[src/rtl/result_bcd_converter_pkg.sv]
// Shared constants and FSM state type for the binary-to-BCD result converter.
// No logic; pure declarations.
// No flow control; consumed by the converter and its digit adjust cells.
package result_bcd_converter_pkg;

    // Width of one packed BCD digit
    localparam int BCD_DIGIT_W = 4;

    // Digits at or above this value get +3 before each doubling step
    localparam logic [BCD_DIGIT_W-1:0] ADD3_THRESHOLD = 4'd5;

    // FSM state encodings
    localparam logic [0:0] STATE_IDLE_ENC  = 1'b0;
    localparam logic [0:0] STATE_SHIFT_ENC = 1'b1;

    typedef enum logic [0:0] {
        IDLE  = STATE_IDLE_ENC,
        SHIFT = STATE_SHIFT_ENC
    } state_t;

endpackage

[src/rtl/result_bcd_converter_digit_adj.sv]
// Single BCD digit correction for double-dabble: add 3 when digit >= 5.
// Latency: combinational.
// Backpressure: none.
module bcd_digit_adj
    import result_bcd_converter_pkg::*;
(
    input  logic [BCD_DIGIT_W-1:0] digit_in,
    output logic [BCD_DIGIT_W-1:0] digit_out
);

    // A digit of 5..9 doubles past 9, so pre-bias it by 3 to carry correctly
    always_comb begin
        digit_out = digit_in;
        if (digit_in >= ADD3_THRESHOLD) begin
            digit_out = digit_in + 4'd3;
        end
    end

endmodule

[src/rtl/result_bcd_converter.sv]
// Converts each new adder result to packed BCD with a one-bit-per-clock double-dabble engine.
// Latency: WIDTH cycles from the capture edge to the one-cycle valid pulse.
// Backpressure: none; done_in rising edges seen while busy are dropped, not queued.
module result_bcd_converter
    import result_bcd_converter_pkg::*;
#(
    parameter int WIDTH  = 9,
    parameter int DIGITS = 3
) (
    input  logic                          clk,
    input  logic                          rst,
    input  logic                          done_in,
    input  logic [WIDTH-1:0]              bin_in,
    output logic [BCD_DIGIT_W*DIGITS-1:0] bcd_out,
    output logic                          valid,
    output logic                          busy
);

    localparam int BCD_W = BCD_DIGIT_W * DIGITS;
    localparam int CNT_W = (WIDTH > 1) ? $clog2(WIDTH) : 1;
    localparam logic [CNT_W-1:0] CNT_LAST = CNT_W'(WIDTH - 1);

    state_t                 state;
    logic                   done_prev;
    logic [CNT_W-1:0]       cnt;
    logic [WIDTH-1:0]       bin_sh;
    logic [BCD_W-1:0]       bcd_sh;
    logic [BCD_W-1:0]       bcd_adj;
    logic [BCD_W+WIDTH-1:0] cat_adj;
    logic [BCD_W+WIDTH-1:0] cat_shifted;
    logic                   start;

    // Only a fresh rising edge of done while idle launches a conversion
    assign start = done_in & ~done_prev & ~busy;

    // Per-digit add-3 correction applied to the scratch BCD register
    for (genvar g = 0; g < DIGITS; g++) begin : g_adj
        bcd_digit_adj u_adj (
            .digit_in  (bcd_sh [g*BCD_DIGIT_W +: BCD_DIGIT_W]),
            .digit_out (bcd_adj[g*BCD_DIGIT_W +: BCD_DIGIT_W])
        );
    end

    // Corrected digits and remaining binary shift left together; bin MSB enters BCD LSB
    always_comb begin
        cat_adj     = {bcd_adj, bin_sh};
        cat_shifted = cat_adj << 1;
    end

    // Edge detector, FSM, iteration counter, shift registers and registered outputs
    always_ff @(posedge clk) begin
        if (rst) begin
            state     <= IDLE;
            done_prev <= 1'b0;
            cnt       <= '0;
            bin_sh    <= '0;
            bcd_sh    <= '0;
            bcd_out   <= '0;
            valid     <= 1'b0;
            busy      <= 1'b0;
        end else begin
            // Track done every cycle so edges during busy are consumed, not deferred
            done_prev <= done_in;
            valid     <= 1'b0;
            case (state)
                IDLE: begin
                    if (start) begin
                        bin_sh <= bin_in;
                        bcd_sh <= '0;
                        cnt    <= '0;
                        busy   <= 1'b1;
                        state  <= SHIFT;
                    end
                end
                SHIFT: begin
                    bcd_sh <= cat_shifted[BCD_W+WIDTH-1:WIDTH];
                    bin_sh <= cat_shifted[WIDTH-1:0];
                    cnt    <= cnt + 1'b1;
                    if (cnt == CNT_LAST) begin
                        // Final iteration: publish digits directly from the shifted value
                        bcd_out <= cat_shifted[BCD_W+WIDTH-1:WIDTH];
                        valid   <= 1'b1;
                        busy    <= 1'b0;
                        cnt     <= '0;
                        state   <= IDLE;
                    end
                end
                default: begin
                    busy  <= 1'b0;
                    state <= IDLE;
                end
            endcase
        end
    end

endmodule

[config.mk]
export PLATFORM = ihp-sg13g2
export DESIGN_NAME = result_bcd_converter
export DESIGN_NICKNAME = d
export VERILOG_FILES = /design/src/rtl/result_bcd_converter_pkg.sv /design/src/rtl/result_bcd_converter_digit_adj.sv /design/src/rtl/result_bcd_converter.sv
export SDC_FILE = /design/constraint.sdc
export NUM_CORES = 1
export LEC_CHECK = 0
export ABC_AREA = 1
export BUFFER_PORTS_ARGS = -buffer_cell sg13g2_buf_2
export CAP_MARGIN = 20
export CORE_MARGIN = 22
export CORE_UTILIZATION = 46
export DETAILED_ROUTE_END_ITERATION = 10
export PLACE_DENSITY = 0.75
export SLEW_MARGIN = 15
export SYNTH_ARGS = -nofsm -noshare
export SYNTH_HDL_FRONTEND = slang
export SYNTH_SLANG_ARGS = --single-unit
[constraint.sdc]
create_clock -name clk -period 0.98 [get_ports clk]
set_input_delay 0.147 -clock clk [delete_from_list [all_inputs] [get_ports clk]]
set_output_delay 0.147 -clock clk [all_outputs]
set_load 0.02 [all_outputs]
Word-level counts from Yosys, hierarchy flattened
Index checks and enable logic that the tools add are counted.
{"block": "classes", "add_sub_neg": 4, "n_lt_le_gt_ge": 3, "n_eq_ne": 3, "n_mux": 17, "n_bitwise": 5, "reduce_logical": 3}
{"cell": "$pmux W12 S2", "n": 1}
{"cell": "$pmux W9 S2", "n": 1}
{"cell": "$mux W4", "n": 4}
{"cell": "$ge A4 B3 Y1 const B", "n": 3}
{"cell": "$mux W12", "n": 1}
{"cell": "$mux W9", "n": 1}
{"cell": "$add A4 B2 Y4 const B", "n": 2}
{"cell": "$pmux W4 S2", "n": 1}
{"cell": "$mux W1", "n": 5}
{"cell": "$add A4 B1 Y4 const B", "n": 1}
{"cell": "$eq A4 B4 Y1 const B", "n": 1}
{"cell": "$pmux W1 S2", "n": 2}
{"cell": "$reduce_and A2 Y1", "n": 2}
{"cell": "$add A3 B2 Y3 const B", "n": 1}
{"cell": "$mux W3", "n": 1}
{"cell": "$not A1 Y1", "n": 3}
{"cell": "$and A1 B1 Y1", "n": 2}
{"cell": "$ne A2 B1 Y1 const B", "n": 1}
{"cell": "$ne A2 B2 Y1 const B", "n": 1}
{"cell": "$reduce_or A2 Y1", "n": 1}
{"block": "word_totals", "register_bits": 41, "out_inout_bits": 14}

Depth between registers and ports, before layout
Gate-level depths: netlist (run 1).
{"block": "depth", "ltp_word": 5, "ltp_mapped": 9}

By module
A second synthesis (run 1) with hierarchy kept.
{"block": "hier_totals", "cells_unflattened": 252, "hier_area_um2": 4125.9}
{"module": "result_bcd_converter", "n_inst": 1, "cells_per_inst": 210, "area_per_inst_um2": 3723.1}
{"module": "bcd_digit_adj", "n_inst": 3, "cells_per_inst": 14, "area_per_inst_um2": 134.3}

Worst setup path before layout (run 1)
No wires, ideal clock.
{"block": "synth_timing", "path_kind": "flip-flop to flip-flop", "start": "register cnt[0]", "end": "register bcd_out[8]", "arrival_ps": 728, "t_required_ps": 849, "path_slack_ps": 122, "stages_incl_launch_ff": 9, "path_buffers": 1, "synth_period_minus_slack_ps": 858, "cell_sequence": "dfrbpq_1 nor2_2 inv_2 nor3_2 nand2_2 nor2_2 buf_8 nand2_1 o21ai_1"}
{"block": "synth_via", "elab_chain_len": 2}
{"item": "from (decl)", "line": "result_bcd_converter.sv:25", "source": "logic [CNT_W-1:0] cnt;"}
{"item": "from (signal assigned)", "line": "result_bcd_converter.sv:78", "source": "cnt <= cnt + 1'b1;"}
{"item": "$eq A4 B4 Y1", "line": "result_bcd_converter.sv:79", "source": "if (cnt == CNT_LAST) begin"}
{"item": "$reduce_and A2 Y1 (no line)"}
{"item": "to (signal assigned)", "line": "result_bcd_converter.sv:81", "source": "bcd_out <= cat_shifted[BCD_W+WIDTH-1:WIDTH];"}
{"item": "to (decl)", "line": "result_bcd_converter.sv:14", "source": "output logic [BCD_DIGIT_W*DIGITS-1:0] bcd_out,"}
No other way between the ends.
A chain may end at the register's enable or synchronous reset.

Final worst setup path (run 1)
{"block": "layout_timing", "start": "register cnt[1]", "end": "register bcd_out[7]"}
The elaborated chain is that of the path after synthesis.

==> results of run 1 <==
area by class of cell:
type,count,area share
timing repair buffer,51,0.106
clock buffer,9,0.0297
clock inverter,7,0.00867
multi-input combinational,145,0.298
sequential,41,0.458
tie,41,0.0677
inverter,25,0.0322
state kept, by name, summed over array words and instances (netlist names):
register   flops
bcd_out       12
bcd_sh        12
bin_sh         9
busy           1
cnt            4
done_prev      1
state          1
valid          1
final timing paths:
check / startpoint / to / cells after the start
worst max-delay path: cnt[1] / bcd_out[7] / 8
worst max register to register: cnt[1] / bcd_out[7] / 8
worst min register to register: bcd_out[1] / bcd_out[1] / 2
worst min-delay path: done_in / done_prev / 2
cells by family (layout without fill, tap and decap cells):
family                 Yosys count  count (layout)
other                            1              41
AND/OR/NAND/NOR                 90              90
AO/OA/AOI/OAI                   49              49
flip-flops                      41              41
XOR/XNOR                         6               6
buffers and inverters           36              92
what timing repair did:
action	in CTS	in global routing
setup buffers	0	5
resized for setup	0	21
setup endpoints to repair	0	19
endpoints found under the hold margin	0	0
hold buffers	0	0
power breakdown:
part / total, mW / internal, mW / switching (mW)
sequential: 2.32 / 2.31 / 0.0158
combinational: 0.177 / 0.0656 / 0.112
clock: 0.744 / 0.359 / 0.385
worst register-to-register path, delay by kind of cell (launching register included):
| family | cells | stage delay [ps] |
|---|---|---|
| AO/OA/AOI/OAI | 1 | 50 |
| flip-flops | 1 | 200 |
| buffers and inverters | 2 | 160 |
| AND/OR/NAND/NOR | 5 | 430 |
Yosys cell counts:
library cell  number
nand2_1           60
a21oi_1           27
o21ai_1           11
buf_8              4
inv_2              2
nand2_2            5
buf_4              2
nand2b_1           2
tiehi              1
nor2_2             3
and2_1             1
nor3_2             1
nor2_1             5
buf_1              5
nor2b_1            5
a22oi_1           11
inv_1             23
xnor2_1            6
nor3_1             2
dfrbpq_1          41
nand3_1            5
nand3b_1           1
metal layers:
metal   share of wire  vias up  track usage
Metal1              -      893            -
Metal2           0.57      666        0.122
Metal3           0.41       20       0.0736
Metal4          0.020        2            0
Metal5         0.0012        -            0
through the flow:
step | hold slack [ps] | utilization
floorplan | 237 | -
global placement | 289 | 0.538
detailed placement | 288 | 0.538
CTS | 78.9 | 0.560
global route | 67.6 | 0.576
finish | 86.7 | 0.576
==> impl_metrics.tcl, run 1 <==
set metrics [dict create \
    clock_path_buffers 2 \
    fanout_violations 0 \
    worstSetupPathType "flip-flop to flip-flop" \
    drt-wirelength-per-cell_um 17.7 \
    cts_root_buf "buf_4" \
    fin_cells 319 \
    ys_ff_latch 41 \
    cp-start-kind "flip-flop" \
    overflow 0 \
    fin_crit_sh 0.991 \
    end_kind "flip-flop" \
    crit_path_top_delay_cell "dfrbpq_2" \
    dpl_worst_slack_ps 33.8 \
    synth_mux_area_frac 0 \
    synth-simple-area-share 0.202 \
    cp.arrival_ps 1060 \
    layout_commonest_cell "nand2_1" \
    metal3_length_um 2330 \
    worst_slew_pin_slew_ps 166 \
    period_minus_slack_ps 971 \
    leakagePower_nw 216 \
    port_buffers 25 \
    fillerInstances 447 \
    wl_um 5660 \
    start_util 0.470 \
    tritoncts "done" \
    cp_cell_sequence "nor2_2 -> inv_2 -> nor3_2 -> nand2_2 -> nor2_2 -> buf_8 -> nand2_2 -> o21ai_1" \
    drtIter0Drc 105 \
    rsz0062_at_grt "true" \
    antenna_found_initial 0 \
    required_ps 1070 \
    synth_comb_area_leader "simple AND/OR/NAND/NOR gates" \
    seq_area_frac_synth 0.559 \
    netlist.area_leader.share 0.559 \
    synth_area_leaders "dfrbpq_1, nand2_1, a21oi_1" \
    hp-class "primary input to flip-flop" \
    synth_compound_area_frac 0.129 \
    synthXorXnorAreaFrac 0.0243 \
    syn_area_um2 3590 \
    yosysTopAreaCell "dfrbpq_1" \
    clk_latency_ps 230 \
    core-area_um2 7640 \
    drc 0 \
    seq_area_um2 2010 \
    cpLargestDelayFamily "simple AND/OR/NAND/NOR gates" \
    r2r_slack_ps 9 \
    final_cell_mix "nand2_1, tiehi, dfrbpq_1" \
    cts_inserted_buffers 9 \
    routabilityCongestion 0.503 \
    power_density_nw_per_um2 738 \
    dr_total_vias 1581 \
    cap_violations 0 \
    cp_max_fo 5 \
    fmax_mhz 1030 \
    setup_viol_count_final 0 \
    ant_nets 0 \
    routedLengthmetal2_um 3200 \
    grtUsageTotal 0.0473 \
    placed_area_um2 4110 \
    path_clk_slew_ps 40 \
    dr.pass1.iters 4 \
    n_tap_cell 0 \
    chipWidth_um 132 \
    hold_viol 0 \
    multi_input_area_um2 1310 \
    power_mw 3.24 \
    dp.cells 298 \
    yosys_warnings 1 \
    drv_slew 0 \
    final_area_um2 4400 \
    hpwl_um 4360 \
    relSlewSlack 0.934 \
    area_growth_syn_to_layout_pct 22.4 \
    ys_types 22 \
    synth_area_per_cell_um2 16.1 \
    cts_max_level 3 \
    antennaDiodeCount 0 \
    crit_buf_inv 2 \
    die-area_um2 17500 \
    nNetsFinal 326 \
    syn-instance-count 223 \
    fin_ws_ps 8.79 \
    viasPerCell 4.96 \
    fin_setup_tns_ps 0 \
    drive_gt1_frac 0.201 \
    fin_worst_skew_ps 5.63 \
    pin_count 26 \
    fp-row-count 23 \
    grt_max_degree 9 \
    cts_sinks 41 \
    outcome "complete, no violations" \
    cp_slowest_stage_delay_ps 200 \
    first_global_vias 1593 \
    vdd_ir_drop_max_mv 4.31 \
    grt_first_pass_wirelength_um 9170 \
    die_y_um 132 \
    route.metal4.wl_um 114 \
]
Power figures use the tool's default switching activity.
==> inputs of run 2 (changes only) <==
==> constraint.sdc (replaced) <==
create_clock -name clk -period 0.98 [get_ports clk]
set_input_delay 0.196 -clock clk [delete_from_list [all_inputs] [get_ports clk]]
set_output_delay 0.196 -clock clk [all_outputs]
set_load 0.02 [all_outputs]
==> impl_metrics.tcl, run 2 (same netlist as run 1, synthesis figures left out) <==
set metrics [dict create \
    power_density_nw_per_um2 752 \
    dr_total_vias 1549 \
    first_global_vias 1613 \
    fp-row-count 23 \
    p_int_mw 2.73 \
    required_ps 1080 \
    metal3_length_um 2310 \
    power_mw 3.23 \
    routabilityCongestion 0.505 \
    pwr-share-clk 0.229 \
    fin_util 0.563 \
    drive_gt1_frac 0.188 \
    n_tap_cell 0 \
    cp_slowest_stage_delay_ps 190 \
    vdd_ir_drop_max_mv 8.05 \
    final_cell_mix "nand2_1, dfrbpq_1, tiehi" \
    crit_path_top_delay_cell "dfrbpq_1" \
    overflow 0 \
    chipWidth_um 132 \
    multi_input_area_um2 1280 \
    setup_viol_count_final 0 \
    pin_count 26 \
    cp_common_cell "nor2_2" \
    grtUsageTotal 0.0462 \
    end_kind "flip-flop" \
    worst_slew_pin_slew_ps 179 \
    cp_max_fo 6 \
    min_from "rst" \
    r2r-start "cnt[0]" \
    clock_path_buffers 2 \
    leakagePower_nw 224 \
    grt_max_degree 9 \
    p_sw_mw 0.507 \
    seq_area_um2 2010 \
    antennaDiodeCount 0 \
    cap_violations 0 \
    hpwl_um 4250 \
    viasPerCell 4.95 \
    switching_share 0.157 \
    reg_top3 "bcd_out (12), bcd_sh (12), bin_sh (9)" \
    rsz0062_at_grt "true" \
    routedLengthmetal2_um 3110 \
    cts_root_buf "buf_4" \
    hold_slack_ps 127 \
    setup.worst_path.start "cnt[0]" \
    fanout_violations 0 \
    postCtsHoldBufs 0 \
    dr.max_layer_used "Metal4" \
    cts_inserted_buffers 9 \
    dr.pass1.iters 4 \
    drc 0 \
    cts_sinks 41 \
    nNetsFinal 320 \
    fin_crit_sh 0.933 \
    outcome "complete, no violations" \
    cp_cell_sequence "nor2_2 -> inv_2 -> nor3_2 -> nand2_2 -> nor2_2 -> buf_4 -> nand2_1 -> o21ai_1" \
    fmax_mhz 1090 \
    route.metal4.wl_um 68 \
    cts_max_level 3 \
    cp-start-kind "flip-flop" \
    fin_ws_ps 65.5 \
    ant_nets 0 \
    port_buffers 25 \
    cp.arrival_ps 1020 \
    dpl_worst_slack_ps 24.9 \
    p_seq_frac 0.717 \
    fin_worst_skew_ps 3.53 \
    period_minus_slack_ps 914 \
    area_growth_syn_to_layout_pct 19.8 \
    relSlewSlack 0.929 \
    core-area_um2 7640 \
    grt_first_pass_wirelength_um 9100 \
    die-area_um2 17500 \
    hp-class "primary input to flip-flop" \
    drtIter0Drc 49 \
    path_clk_slew_ps 40 \
    hold_viol 0 \
    antenna_found_initial 0 \
    fillerInstances 443 \
    drt-wirelength-per-cell_um 17.5 \
    combinationalPowerShare 0.054 \
    drv_slew 0 \
    clk_latency_ps 230 \
    worstSetupPathType "flip-flop to flip-flop" \
    die_y_um 132 \
    start_util 0.470 \
    tritoncts "done" \
    wl_um 5490 \
    layout_commonest_cell "nand2_1" \
]
run 2: cell count changes in the layout (fill, tap and decap cells not counted), sizes merged:
cell | before | now
buf | 60 | 54
run 2: layout make-up:
| cell class | count | area share |
|---|---|---|
| Multi-Input combinational cell | 145 | 0.297 |
| Tie cell | 41 | 0.0692 |
| Clock inverter | 7 | 0.00886 |
| Clock buffer | 9 | 0.0304 |
| Sequential cell | 41 | 0.467 |
| Timing Repair Buffer | 45 | 0.0937 |
| Inverter | 25 | 0.0333 |
run 2: what timing repair did:
item	CTS	global route
resized for setup	0	8
setup buffers	0	1
setup endpoints to repair	0	16
run 2: metal layers:
metal | global-route usage | vias up
Metal1 | - | 882
Metal2 | 0.122 | 652
Metal3 | 0.0694 | 15
Metal4 | 0 | 0
Metal5 | 0 | -
run 2: worst paths after layout:
check	to	slack [ps]	depth (start not counted)
worst max-delay path	bcd_out[8]	70	8
worst min-delay path	bcd_sh[5]	130	2
worst max register to register	bcd_out[8]	70	8
worst min register to register	bcd_out[1]	300	2
run 2: power by group through the flow:
stage | combinational, mW | sequential, mW | clock (mW)
after floorplan | 0.134 | 2.35 | 0
after global routing | 0.197 | 2.32 | 0.841
after CTS | 0.172 | 2.32 | 0.768
after detailed placement | 0.172 | 2.35 | 0
final | 0.175 | 2.32 | 0.739
after global placement | 0.169 | 2.35 | 0
run 2: metrics by stage:
step | area, µm² | std cells | TNS (ps)
finish | 4300 | 313 | 0
global route | 4300 | 313 | -96.1
CTS | 4270 | 312 | 0
detailed placement | 4100 | 296 | 0
global placement | 4100 | 296 | 0
floorplan | 3880 | 263 | 0
run 2: worst max-delay path, delay by kind of cell, from the launching register on:
family | cells | cell delay, ps
buffers and inverters | 2 | 170
AO/OA/AOI/OAI | 1 | 40
AND/OR/NAND/NOR | 5 | 400
flip-flops | 1 | 190
==> inputs of run 3 (changes only) <==
Clock period 0.98 ns to 0.9 ns, I/O delays scaled along.
==> impl_metrics.tcl, run 3 (same netlist as run 1, synthesis figures left out) <==
set metrics [dict create \
    outcome "complete, no violations" \
    required_ps 1000 \
    whs_path_depth 2 \
    fp-row-count 23 \
    worstSetupPathType "flip-flop to flip-flop" \
    hold_viol 0 \
    switching_share 0.157 \
    metal3_length_um 2290 \
    pwr-share-clk 0.225 \
    cp.arrival_ps 990 \
    cts_max_level 3 \
    power_density_nw_per_um2 791 \
    layout_commonest_cell "nand2_1" \
    drtIter0Drc 56 \
    area_growth_syn_to_layout_pct 25.1 \
    die-area_um2 17500 \
    grtUsageTotal 0.0474 \
    hold_slack_ps 103 \
    clk_latency_ps 230 \
    vdd_ir_drop_max_mv 5.93 \
    n_tap_cell 0 \
    cts_sinks 41 \
    worstRegToRegCells 8 \
    nNetsFinal 328 \
    hp-class "primary input to flip-flop" \
    drt-wirelength-per-cell_um 17.9 \
    cp_max_fo 3 \
    fanout_violations 0 \
    reg_top3 "bcd_out (12), bcd_sh (12), bin_sh (9)" \
    port_buffers 25 \
    fin_crit_sh 0.990 \
    core-area_um2 7640 \
    chipWidth_um 132 \
    drc 0 \
    cp-start-kind "flip-flop" \
    fin_setup_tns_ps 0 \
    clock_path_buffers 2 \
    postCtsHoldBufs 0 \
    power_mw 3.55 \
    leakagePower_nw 215 \
    grt_first_pass_wirelength_um 9230 \
    viasPerCell 4.93 \
    drive_gt1_frac 0.259 \
    cap_violations 0 \
    combinationalPowerShare 0.062 \
    p_seq_frac 0.713 \
    final_cell_mix "nand2_1, tiehi, dfrbpq_1" \
    first_global_vias 1613 \
    wl_um 5740 \
    fin_worst_skew_ps 5.27 \
    worst_slew_pin_slew_ps 150 \
    rsz0062_at_grt "true" \
    period_minus_slack_ps 891 \
    antenna_found_initial 0 \
    cts_inserted_buffers 9 \
    routabilityCongestion 0.504 \
    path_clk_slew_ps 40 \
    overflow 0 \
    dr.pass1.iters 4 \
    pin_count 26 \
    routedLengthmetal2_um 3330 \
    antennaDiodeCount 0 \
    hpwl_um 4310 \
    p_int_mw 2.99 \
    die_y_um 132 \
    setup_viol_count_final 0 \
    drv_slew 0 \
    route.metal4.wl_um 117 \
    grt_max_degree 9 \
    fmax_mhz 1120 \
    tritoncts "done" \
    cts_root_buf "buf_4" \
    relSlewSlack 0.940 \
    start_util 0.470 \
    p_sw_mw 0.556 \
    ant_nets 0 \
    end_kind "flip-flop" \
    dr_total_vias 1581 \
]
-- run 3: metal layers --
layer / track usage / up-vias / share of wire
Metal5: 0 / - / 0
Metal4: 0 / 0 / 0.020
Metal3: 0.0710 / 18 / 0.40
Metal2: 0.125 / 668 / 0.58
Metal1: - / 895 / -
-- run 3: path summary, 6_finish.rpt --
path / from / to / slack [ps]
setup reg to reg: cnt[1] / bcd_out[5] / 9
setup / recovery: cnt[1] / bcd_out[5] / 9
hold reg to reg: bcd_out[11] / bcd_out[11] / 300
hold / removal: rst / bcd_sh[5] / 100
-- run 3: layout make-up --
type / count / area (µm²)
Multi-Input combinational cell: 145 / 1340
Clock inverter: 7 / 38.1
Inverter: 25 / 145
Fill cell: 430 / 3150
Clock buffer: 9 / 131
Sequential cell: 41 / 2010
Tie cell: 41 / 298
Timing Repair Buffer: 53 / 524
-- run 3: repair_timing --
| item | in CTS | in global routing |
|---|---|---|
| setup endpoints to repair | 9 | 37 |
| pin swaps | 4 | 11 |
| gates resized for setup | 9 | 24 |
| setup buffers | 5 | 5 |
-- run 3: power by group through the flow --
| stage | combinational [mW] | clock, mW | sequential, mW |
|---|---|---|---|
| 6_report | 0.221 | 0.800 | 2.53 |
| 5_1_grt | 0.246 | 0.897 | 2.53 |
| 4_1_cts | 0.203 | 0.830 | 2.53 |
| 3_5_place_dp | 0.197 | 0 | 2.56 |
| 3_3_place_gp | 0.194 | 0 | 2.56 |
| 2_1_floorplan | 0.146 | 0 | 2.56 |
-- run 3: per-stage QoR --
stage	instances	cell area [µm²]	setup slack, ps	utilization
floorplan	263	3880	41.6	-
global placement	297	4140	-2.32	0.542
detailed placement	297	4140	-14.5	0.542
CTS	318	4390	-21.9	0.575
global route	321	4490	-35.8	0.588
finish	321	4490	9.39	0.588
-- run 3: worst max-delay path, cell delays in order (launching register included) --
cell      delay (ps)
dfrbpq_1         190
nor2_2            60
inv_2             40
nor3_2            90
nand2_2           80
buf_1             80
buf_1             70
nand2b_1          90
a21oi_2           70
